### src/rtl/mc_controller.sv
// mc_controller
//   Multi-cycle MIPS main control unit. A Moore FSM steps each instruction
//   through IF -> ID -> EXE -> (MEM) -> (WB). It drives the datapath enables
//   and mux selects, and it issues the 3-bit ALU code. It consumes the ALU
//   zero flag to resolve beq, and the overflow flag to suppress addi
//   write-back.
//
// Ports
//   clk, rst        : clock, asynchronous active-high reset
//   op, funct       : IR[31:26] and IR[5:0]
//   zero, overflow  : ALU flags, only looked at in EXE
//   pc_we, pc_src   : PC write enable and next-PC select (00 +4, 01 branch, 10 jump)
//   ir_we, mem_we   : IR load and data memory write enables
//   reg_we, reg_dst : register file write enable and destination select (00 rt, 01 rd)
//   wb_sel          : write-back source (0 ALU result, 1 memory data)
//   alu_srcb, ext_op: ALU B select (1 = immediate) and sign(1)/zero(0) extension
//   alu_ctr         : ALU operation code
//   ov_trap, illegal: one-cycle pulses for suppressed write-back / bad decode
//   state           : current FSM state, for debug
module mc_controller #(
  parameter logic [2:0] RESET_STATE = 3'd0
) (
  input  logic       clk,
  input  logic       rst,
  input  logic [5:0] op,
  input  logic [5:0] funct,
  input  logic       zero,
  input  logic       overflow,
  output logic       pc_we,
  output logic [1:0] pc_src,
  output logic       ir_we,
  output logic       mem_we,
  output logic       reg_we,
  output logic [1:0] reg_dst,
  output logic       wb_sel,
  output logic       alu_srcb,
  output logic       ext_op,
  output logic [2:0] alu_ctr,
  output logic       ov_trap,
  output logic       illegal,
  output logic [2:0] state
);

  typedef enum logic [2:0] {
    S_IF  = 3'd0,
    S_ID  = 3'd1,
    S_EXE = 3'd2,
    S_MEM = 3'd3,
    S_WB  = 3'd4
  } state_t;

  localparam logic [5:0] OP_RTYPE = 6'b000000;
  localparam logic [5:0] OP_J     = 6'b000010;
  localparam logic [5:0] OP_BEQ   = 6'b000100;
  localparam logic [5:0] OP_ADDI  = 6'b001000;
  localparam logic [5:0] OP_ORI   = 6'b001101;
  localparam logic [5:0] OP_LUI   = 6'b001111;
  localparam logic [5:0] OP_LW    = 6'b100011;
  localparam logic [5:0] OP_SW    = 6'b101011;

  localparam logic [5:0] FN_SLL   = 6'b000000;
  localparam logic [5:0] FN_ADDU  = 6'b100001;
  localparam logic [5:0] FN_SUBU  = 6'b100011;
  localparam logic [5:0] FN_SLT   = 6'b101010;

  localparam logic [2:0] ALU_SLT  = 3'b000;
  localparam logic [2:0] ALU_OR   = 3'b001;
  localparam logic [2:0] ALU_ADD  = 3'b010;
  localparam logic [2:0] ALU_LUI  = 3'b011;
  localparam logic [2:0] ALU_SLL  = 3'b101;
  localparam logic [2:0] ALU_SUB  = 3'b110;

  state_t cur_state;
  state_t nxt_state;
  logic   ov_reg;

  logic is_rtype, is_j, is_beq, is_addi, is_ori, is_lui, is_lw, is_sw;
  logic r_legal, legal;

  assign state = cur_state;

  // Instruction class decode from the IR fields.
  assign is_rtype = (op == OP_RTYPE);
  assign is_j     = (op == OP_J);
  assign is_beq   = (op == OP_BEQ);
  assign is_addi  = (op == OP_ADDI);
  assign is_ori   = (op == OP_ORI);
  assign is_lui   = (op == OP_LUI);
  assign is_lw    = (op == OP_LW);
  assign is_sw    = (op == OP_SW);
  assign r_legal  = is_rtype && ((funct == FN_ADDU) || (funct == FN_SUBU) ||
                                 (funct == FN_SLT)  || (funct == FN_SLL));
  assign legal    = r_legal || is_j || is_beq || is_addi || is_ori ||
                    is_lui || is_lw || is_sw;

  // State register; reset abandons whatever instruction was in flight.
  always_ff @(posedge clk or posedge rst) begin
    if (rst) begin
      cur_state <= state_t'(RESET_STATE);
    end else begin
      cur_state <= nxt_state;
    end
  end

  // Overflow is only meaningful at the end of an addi EXE cycle. It is
  // cleared at every fetch so that a stale flag never reaches a later WB.
  always_ff @(posedge clk or posedge rst) begin
    if (rst) begin
      ov_reg <= 1'b0;
    end else if (cur_state == S_IF) begin
      ov_reg <= 1'b0;
    end else if (cur_state == S_EXE && is_addi) begin
      ov_reg <= overflow;
    end
  end

  // Next-state and Moore-style output decode. Reset forces every output
  // low combinationally, so enables drop in the same cycle rst rises.
  always_comb begin
    nxt_state = S_IF;
    pc_we     = 1'b0;
    pc_src    = 2'b00;
    ir_we     = 1'b0;
    mem_we    = 1'b0;
    reg_we    = 1'b0;
    reg_dst   = 2'b00;
    wb_sel    = 1'b0;
    alu_srcb  = 1'b0;
    ext_op    = 1'b0;
    alu_ctr   = ALU_SLT;
    ov_trap   = 1'b0;
    illegal   = 1'b0;

    case (cur_state)
      S_IF: begin
        ir_we     = 1'b1;
        pc_we     = 1'b1;
        pc_src    = 2'b00;
        nxt_state = S_ID;
      end

      S_ID: begin
        if (is_j) begin
          pc_we     = 1'b1;
          pc_src    = 2'b10;
          nxt_state = S_IF;
        end else if (!legal) begin
          illegal   = 1'b1;
          nxt_state = S_IF;
        end else begin
          nxt_state = S_EXE;
        end
      end

      S_EXE: begin
        nxt_state = S_WB;
        if (is_rtype) begin
          alu_srcb = 1'b0;
          case (funct)
            FN_ADDU: alu_ctr = ALU_ADD;
            FN_SUBU: alu_ctr = ALU_SUB;
            FN_SLT:  alu_ctr = ALU_SLT;
            FN_SLL:  alu_ctr = ALU_SLL;
            default: alu_ctr = ALU_SLT;
          endcase
        end else if (is_ori) begin
          alu_ctr  = ALU_OR;
          alu_srcb = 1'b1;
          ext_op   = 1'b0;
        end else if (is_lui) begin
          alu_ctr  = ALU_LUI;
          alu_srcb = 1'b1;
        end else if (is_addi) begin
          alu_ctr  = ALU_ADD;
          alu_srcb = 1'b1;
          ext_op   = 1'b1;
        end else if (is_lw || is_sw) begin
          alu_ctr   = ALU_ADD;
          alu_srcb  = 1'b1;
          ext_op    = 1'b1;
          nxt_state = S_MEM;
        end else if (is_beq) begin
          // Branch compares rt by subtraction; the offset is signed.
          alu_ctr   = ALU_SUB;
          alu_srcb  = 1'b0;
          ext_op    = 1'b1;
          pc_we     = zero;
          pc_src    = 2'b01;
          nxt_state = S_IF;
        end else begin
          nxt_state = S_IF;
        end
      end

      S_MEM: begin
        if (is_sw) begin
          mem_we    = 1'b1;
          nxt_state = S_IF;
        end else if (is_lw) begin
          nxt_state = S_WB;
        end else begin
          nxt_state = S_IF;
        end
      end

      S_WB: begin
        if (is_addi && ov_reg) begin
          ov_trap = 1'b1;
        end else begin
          reg_we = 1'b1;
        end
        reg_dst   = is_rtype ? 2'b01 : 2'b00;
        wb_sel    = is_lw;
        nxt_state = S_IF;
      end

      default: begin
        nxt_state = S_IF;
      end
    endcase

    if (rst) begin
      pc_we    = 1'b0;
      pc_src   = 2'b00;
      ir_we    = 1'b0;
      mem_we   = 1'b0;
      reg_we   = 1'b0;
      reg_dst  = 2'b00;
      wb_sel   = 1'b0;
      alu_srcb = 1'b0;
      ext_op   = 1'b0;
      alu_ctr  = ALU_SLT;
      ov_trap  = 1'b0;
      illegal  = 1'b0;
    end
  end

endmodule

### config.mk
export PLATFORM = asap7
export DESIGN_NAME = mc_controller
export DESIGN_NICKNAME = d
export VERILOG_FILES = /design/src/rtl/mc_controller.sv
export SDC_FILE = /design/constraint.sdc
export NUM_CORES = 1
export LEC_CHECK = 0
export ABC_AREA = 1
export BUFFER_PORTS_ARGS = -buffer_cell BUFx2_ASAP7_75t_R
export CAP_MARGIN = 20
export CORE_ASPECT_RATIO = 0.6
export CORE_MARGIN = 2
export CORE_UTILIZATION = 30
export CORNER = TC
export CTS_BUF_LIST = BUFx4_ASAP7_75t_R BUFx8_ASAP7_75t_R BUFx16f_ASAP7_75t_R
export DETAILED_ROUTE_END_ITERATION = 10
export GPL_ROUTABILITY_DRIVEN = 0
export SLEW_MARGIN = 20
export SYNTH_ARGS = -nofsm -noshare
export SYNTH_HDL_FRONTEND = slang
export SYNTH_SLANG_ARGS = --single-unit
### constraint.sdc
# times in ps, capacitances in fF
create_clock -name clk -period 210 [get_ports clk]
set_input_delay 21 -clock clk [delete_from_list [all_inputs] [get_ports clk]]
set_output_delay 21 -clock clk [all_outputs]
set_load 1 [all_outputs]
==> impl_metrics.yaml, run 1 <==
run_status:
  status: "finished, violations left"
  violations: "setup timing"
timing:
  finalHoldViolCount: 0
  min_period_ps: 264
  worst_pin_slew_ps: 64.7
  slew_viol_final: 0
  clock_skew_ps: 0.741
  finalWorstSetupSlack_ps: -54.0
  fin_crit_sh_pct: 126
  fmax_ghz: 3.79
  setup_viol: 15
  relSlewSlack_pct: 79.8
  rsz0062_at_grt: "true"
logic_synthesis:
  synth_top_area_share_pct: 14.6
  synth_area_sq_um: 10.4
  synthTopCellsByCount: "NAND2x1 (14), NOR2x1 (13), INVx1 (10), AND3x1 (9), INVx2 (8)"
  synth_most_common_cell: "NAND2x1"
  syn_avg_cell_area_sq_um: 0.105
  postSynthCellCount: 99
  netlist_top_cells_area: "DFFASRHQNx1 (15%), NAND2x1 (12%), NOR2x1 (11%)"
  synth.distinct_cells: 24
  synth_seq_area_share_pct: 14.6
  synth-async-reset-ratio_pct: 100
  yosysWarnings: 1
  synth_flop_cell: "DFFASRHQNx1"
  synth_top_area_cell: "DFFASRHQNx1"
  ys_ff_latch: 4
clock_tree:
  cts_tree: "built"
  clock_latency_ps: 44
  clockRootBuffer: "BUFx4"
  clk_pin_slew_ps: 10
  cts_buffers: 3
  htree_levels: 1
  clkSinkCount: 4
  cts_buffer_depth: 2
floorplanning:
  pin_count: 35
  core_area_sq_um: 32.4
  initial_utilization_pct: 32.1
  die_h_um: 8.56
  die_w_um: 11.6
  die_area_sq_um: 99.4
  rows: 16
layout:
  largest_reg_flops: 3
  stdcell_area_sq_um: 16.3
  nets: 171
  multiInputGateArea_sq_um: 8.22
  seqCellArea_sq_um: 1.52
  diodes: 0
  layout-drive-gt1-share_pct: 54.9
  areaGrowthSynthToFinish_pct: 56.2
  fillCellCount: 198
  final_util_pct: 50.1
global_routing:
  grt_usage_pct: 3.64
  grt_pass1_vias: 957
  grt_first_pass_wirelength_um: 479
  grt_max_degree: 10
  gr-total-overflow: 0
routing:
  dr.pass1.iters: 2
  drc: 0
  viasPerCell: 5.41
  ant_nets: 0
  wl_um: 293
  drt_iter0_drc: 18
  routedWlPerCell_um: 1.58
  vias: 1000
worst_setup_path:
  cp-end-kind: "output pin"
  required_ps: 189
  regToRegStartpoint: "state[2]$_DFF_PP0_"
  worstSetupPathType: "flop to output pin"
  critPathArrivalTime_ps: 243
  cp-start-kind: "flop"
  cp_max_fo: 3
  startpoint: "state[2]$_DFF_PP0_"
placement:
  placed_cell_area_sq_um: 14.5
  pre_cts_ws_ps: -12.8
  hpwl_um: 261
  portBuffers: 33
power:
  power_density_mw_per_mm2: 9980
  worst_ir_drop_vdd_uv: 2280
  leakagePower_nw: 15.6
worst_hold_path:
  hold_class: "primary input to async pin"
job:
  cap_viol_max_count: 0
## cell families after synthesis
family / count (synthesis) / synth area share [%]
flops: 4 / 14.6
compound gates: 14 / 14.8
other cells: 2 / 0.840
buf+inv: 19 / 9.38
simple gates: 60 / 60.4
## cell usage in the layout (no fill, tap or decap), drive strengths merged, types with 2 or more instances in the layout
master and n:
BUF 52, NOR2 18, INV 18, NAND2 17, AND3 11, NOR3 4
OA21 4, DFFASRHQN 4, TIEHI 4, AO21 3, OAI21 3, AOI21 3
AND2 3, OR3 2, OR2 2
## routing by layer
layer	global-route usage [%]	vias up	part of all wire (%)	routed length (um)
M1	-	416	-	-
M2	8.06	511	42	122
M3	6.94	54	45	131
M4	1.36	19	8.5	25
M5	1.38	0	5.1	15
M6	0	0	0	0
M7	0	-	0	0
## critical path: stages (launching register included)
cell         delay [ps]
DFFASRHQNx1          70
NAND2x1              26
NOR2x1               18
INVx1                15
NOR2x1               16
NAND2x1              20
NOR3x1               14
BUFx3                22
## layout make-up
cell class,count,share of cell area [%]
Clock buffer,3,1.88
Sequential cell,4,9.33
Inverter,18,5.74
Tap cell,32,5.74
Timing Repair Buffer,49,25.4
Tie cell,5,1.35
Multi-Input combinational cell,74,50.6
## stage by stage
step	cells	power, W	TNS [ps]	hold slack, ps
final	185	0.000162	-613	18.9
after global routing	185	0.000169	-697	20.3
after CTS	184	0.000160	-578	16.8
after detailed placement	174	0.000108	-66.3	46.4
after global placement	174	0.000107	-57.7	46.3
after floorplan	102	0.0000738	0	9.74
## path summary, 6_finish.rpt
check,to,slack (ps),depth (start not counted)
min in group clk,ov_reg$_DFFE_PP0P_,23,3
worst max-delay path,illegal,-54,7
worst min register to register,ov_reg$_DFFE_PP0P_,91,3
worst max register to register,ov_reg$_DFFE_PP0P_,3,6
max in group asynchronous,state[1]$_DFF_PP0_,174,4
worst min-delay path,ov_reg$_DFFE_PP0P_,19,4
## report_power, final
part,leakage (nW),internal (W),switching (W)
clock,0.358,0.0000253,0.00000838
sequential,0.603,0.0000205,0.00000566
combinational,14.7,0.0000527,0.0000496
## timing repair
| item | in CTS | in global routing |
|---|---|---|
| setup endpoints to repair | 15 | 18 |
| resized for setup | 20 | 4 |
| setup buffers | 6 | 2 |
| endpoints found under the hold margin | 2 | 0 |
| hold buffers | 1 | 0 |
| pin swaps | 10 | 7 |
(Power assumes the default switching activity.)
==> run 2: changes to the inputs <==
--- a/config.mk
+++ b/config.mk
@@ -15,6 +15,8 @@
 export CTS_BUF_LIST = BUFx4_ASAP7_75t_R BUFx8_ASAP7_75t_R BUFx16f_ASAP7_75t_R
 export DETAILED_ROUTE_END_ITERATION = 10
 export GPL_ROUTABILITY_DRIVEN = 0
+export PLACE_DENSITY = 0.62
+export SETUP_SLACK_MARGIN = 30.0
 export SLEW_MARGIN = 20
 export SYNTH_ARGS = -nofsm -noshare
 export SYNTH_HDL_FRONTEND = slang
==> run 2 against run 1 <==
Compared with the run above: the run still ends with setup timing unresolved; non-clock buffer count grew 7; core utilization grew 3.1 points; worst setup slack gained 3.7 ps; largest power group unchanged; highest routed layer unchanged.
==> impl_metrics.yaml, run 2 (synthesis gave the netlist of run 1 again) <==
run_status:
  status: "finished, violations left"
  violations: "setup timing"
routing:
  routedWlPerCell_um: 1.52
  wl_m3_um: 135
  viasPerCell: 5.43
  wl_um: 291
  drt_iter0_drc: 17
  drc: 0
  dr.pass1.iters: 2
  wl_m4_um: 24
  wl_m2_um: 107
  ant_nets: 0
  vias: 1043
layout:
  largest_reg_flops: 3
  final_cell_mix: "BUFx3 (27), BUFx2 (22), NAND2x1 (12), NOR2x1 (12)"
  layout_commonest_cell: "BUFx3"
  areaGrowthSynthToFinish_pct: 65.8
  diodes: 0
  nets: 178
  final_util_pct: 53.2
  layout-drive-gt1-share_pct: 58.1
  stdcell_area_sq_um: 17.3
worst_setup_path:
  cp_max_fo: 3
  worstSetupPathType: "flop to output pin"
  startpoint: "state[1]$_DFF_PP0_"
  required_ps: 189
  cp-start-kind: "flop"
  critPathArrivalTime_ps: 239
  regToRegStartpoint: "state[2]$_DFF_PP0_"
  cp-end-kind: "output pin"
floorplanning:
  die_h_um: 8.56
  die_w_um: 11.6
  die_area_sq_um: 99.4
  pin_count: 35
  core_area_sq_um: 32.4
  initial_utilization_pct: 32.1
  rows: 16
timing:
  worst_pin_slew_ps: 63.7
  hold-worst-slack_ps: 2.22
  relSlewSlack_pct: 80.1
  fin_crit_sh_pct: 124
  finalHoldViolCount: 0
  fmax_ghz: 3.84
  finalWorstSetupSlack_ps: -50.3
  clock_skew_ps: 0.769
  slew_viol_final: 0
  setup_tns_ps: -625
  min_period_ps: 260
  setup_viol: 17
  rsz0062_at_grt: "true"
clock_tree:
  clock_latency_ps: 44
  cts_tree: "built"
  htree_levels: 1
  clkSinkCount: 4
  cts_buffers: 3
  cts_buffer_depth: 2
  clockRootBuffer: "BUFx4"
  clk_pin_slew_ps: 10
global_routing:
  grt_usage_pct: 3.43
  grt_first_pass_wirelength_um: 445
  gr-total-overflow: 0
  grt_max_degree: 7
  grt_pass1_vias: 970
power:
  power_w: 0.000198
  worst_ir_drop_vdd_uv: 3190
  power_density_mw_per_mm2: 11500
  leakagePower_nw: 17.2
placement:
  portBuffers: 33
  placed_cell_area_sq_um: 14.9
  hpwl_um: 253
worst_hold_path:
  hold_class: "primary input to async pin"
job:
  cap_viol_max_count: 0
run 2: critical path: stages, from the launching register on:
cell and delay, ps:
DFFASRHQNx1 63, BUFx3 30, INVx2 11, AND3x4 27, AND3x1 26, OA21x2 21
BUFx3 16
run 2: layer usage:
metal  track usage [%]  part of all wire [%]  vias to the layer above
M1                   -                     -                      430
M7                   0                     0                        -
M5                1.79                   8.2                        0
M2                6.98                    37                      526
M4                1.56                   8.2                       25
M3                6.48                    46                       62
M6                   0                     0                        0
run 2: cell type report:
cell class                 instances  area (sq um)
multi-input combinational         74          8.34
tap                               32         0.933
fill                             169          15.2
timing repair buffer              56          4.99
clock buffer                       3         0.306
tie                                5         0.219
sequential                         4          1.52
inverter                          18         0.962
run 2: path summary, 6_finish.rpt:
check | to | slack, ps | cells past startpoint
max | pc_we | -50 | 6
min | state[1]$_DFF_PP0_ | 2 | 3
max reg2reg | ov_reg$_DFFE_PP0P_ | -3 | 7
min reg2reg | ov_reg$_DFFE_PP0P_ | 91 | 3
max in group asynchronous | state[0]$_DFF_PP0_ | 174 | 4
min in group clk | ov_reg$_DFFE_PP0P_ | 23 | 3
run 2: stage by stage:
step,instances,worst slack (ps)
finish,192,-50.3
global route,192,-58.2
CTS,187,-48.4
detailed placement,178,-8.25
global placement,178,-9.07
floorplan,102,8.56
run 2: repair_timing:
item | 4_1_cts | 5_1_grt
gates resized for setup | 15 | 16
pin swaps | 6 | 7
endpoints found under the setup margin | 21 | 22
setup buffers | 4 | 5
hold endpoints to repair | 3 | 0
hold buffers | 2 | 0
run 2: report_power, final:
part           switching [W]  leakage [nW]  internal, W
clock network     0.00000874         0.358    0.0000253
registers         0.00000620         0.603    0.0000205
logic              0.0000575          16.2    0.0000794
==> run 3: changes to the inputs <==
--- a/config.mk
+++ b/config.mk
@@ -16,7 +16,8 @@
 export DETAILED_ROUTE_END_ITERATION = 10
 export GPL_ROUTABILITY_DRIVEN = 0
 export PLACE_DENSITY = 0.62
-export SETUP_SLACK_MARGIN = 30.0
+export REMOVE_ABC_BUFFERS = 1
+export SETUP_SLACK_MARGIN = 2.0
 export SLEW_MARGIN = 20
 export SYNTH_ARGS = -nofsm -noshare
 export SYNTH_HDL_FRONTEND = slang
==> run 3 against run 2 <==
Compared with the run above: the flow still finishes with violations (setup timing); via count rose by 0.58%; core utilization fell by 1.6 points; routed wire length rose by 1.0%; final area fell by 3.0%; global-route usage rose by 0.13 points; combinational power fell by 20%; sequential share of layout area rose by 0.27 points; register-to-register slack got worse by 2 ps; worst setup slack got worse by 3.9 ps; critical path depth rose by 1; first-iteration DRC count fell by 100%; non-clock buffer count fell by 3; critical path type unchanged; largest power group unchanged.
==> impl_metrics.yaml, run 3 (synthesis gave the netlist of run 1 again) <==
floorplanning:
  die_area_sq_um: 99.4
  pin_count: 35
  initial_utilization_pct: 32.1
  die_w_um: 11.6
  rows: 16
  die_h_um: 8.56
  core_area_sq_um: 32.4
clock_tree:
  clkSinkCount: 4
  cts_tree: "built"
  clk_pin_slew_ps: 11
  cts_buffers: 3
  clock_latency_ps: 45
  cts_buffer_depth: 2
  clockRootBuffer: "BUFx4"
  htree_levels: 1
layout:
  layout_commonest_cell: "BUFx3"
  layout-drive-gt1-share_pct: 57.3
  areaGrowthSynthToFinish_pct: 60.9
  multiInputGateArea_sq_um: 8.30
  nets: 175
  fin_cells: 189
  largest_reg_flops: 3
  diodes: 0
  fillCellCount: 184
  final_cell_mix: "BUFx3 (30), BUFx2 (20), NAND2x1 (13), NOR2x1 (12)"
  stdcell_area_sq_um: 16.8
  seqCellArea_sq_um: 1.52
placement:
  dpl.cell_count: 178
  hpwl_um: 253
  placed_cell_area_sq_um: 14.9
  portBuffers: 33
  pre_cts_ws_ps: -7.93
routing:
  dr.pass1.iters: 1
  vias: 1049
  viasPerCell: 5.55
  drc: 0
  drt_iter0_drc: 0
  wl_um: 294
  ant_nets: 0
  routedWlPerCell_um: 1.56
timing:
  slew_viol_final: 0
  clock_skew_ps: 1.21
  min_period_ps: 264
  fin_crit_sh_pct: 126
  finalHoldViolCount: 0
  relSlewSlack_pct: 79.4
  fmax_ghz: 3.78
  finalWorstSetupSlack_ps: -54.2
  setup_viol: 17
  rsz0062_at_grt: "true"
  worst_pin_slew_ps: 65.8
  setup_tns_ps: -632
power:
  clockPowerShare_pct: 20.6
  power_density_mw_per_mm2: 10200
  power.net_switching_w: 0.0000676
  p_int_w: 0.000104
  power_w: 0.000171
  worst_ir_drop_vdd_uv: 2530
  p_sw_share_pct: 39.5
  seqPwrFrac_pct: 15.6
  leakagePower_nw: 16.5
  p_comb_share_pct: 63.8
run_status:
  violations: "setup timing"
  status: "finished, violations left"
worst_setup_path:
  required_ps: 189
  critPathArrivalTime_ps: 243
  cp-end-kind: "output pin"
  worstSetupPathType: "flop to output pin"
  cp-start-kind: "flop"
  cp_max_fo: 3
global_routing:
  grt_first_pass_wirelength_um: 464
  gr-total-overflow: 0
  grt_max_degree: 7
  grt_pass1_vias: 997
  grt_usage_pct: 3.56
worst_hold_path:
  hold_class: "primary input to async pin"
job:
  cap_viol_max_count: 0
-- run 3: worst paths after layout --
path,startpoint,to,slack [ps],cells past startpoint
min in group clk,overflow,ov_reg$_DFFE_PP0P_,20,3
max,state[2]$_DFF_PP0_,illegal,-54,7
max in group asynchronous,rst,state[2]$_DFF_PP0_,172,4
min,rst,state[1]$_DFF_PP0_,19,4
min reg2reg,ov_reg$_DFFE_PP0P_,ov_reg$_DFFE_PP0P_,92,3
max reg2reg,state[2]$_DFF_PP0_,ov_reg$_DFFE_PP0P_,-5,7
-- run 3: layer usage --
layer  share of wire (%)  global-route usage, %  routed length, um
M7                     0                      0                  0
M6                     0                      0                  0
M5                   6.1                   1.95                 18
M4                   7.8                   1.60                 23
M3                    47                   6.81                139
M2                    38                   7.08                112
-- run 3: what timing repair did --
action,CTS,global route
endpoints found under the hold margin,3,0
gates resized for setup,19,9
setup buffers,5,2
hold buffers,2,0
setup endpoints to repair,15,19
pin swaps,8,6
-- run 3: critical path: stages, from the launching register on --
cell	delay [ps]
DFFASRHQNx1	70
NAND2x1	25
NOR2x1	17
INVx1	15
NOR2x1	17
NAND2x1	20
NOR3x1	13
BUFx3	21
-- run 3: stage by stage --
| stage | hold WS [ps] | util (%) |
|---|---|---|
| after floorplan | 9.74 | - |
| after global placement | 26.6 | 45.8 |
| after detailed placement | 27.0 | 45.8 |
| after CTS | 16.2 | 50.1 |
| after global routing | 19.8 | 51.7 |
| final | 18.7 | 51.7 |
-- run 3: cell type report --
type	instances	share of cell area, %
clock buffer	3	1.83
inverter	18	5.74
multi-input combinational	74	49.5
sequential	4	9.05
tap	32	5.57
tie	5	1.31
timing repair buffer	53	27.0
-- run 3: power groups by stage --
stage          Clock (W)  Sequential [W]  Combinational [W]
2_1_floorplan          0       0.0000261          0.0000474
3_3_place_gp           0       0.0000264          0.0000865
3_5_place_dp           0       0.0000264          0.0000871
4_1_cts        0.0000353       0.0000265           0.000101
5_1_grt        0.0000369       0.0000270           0.000114
6_report       0.0000353       0.0000267           0.000109
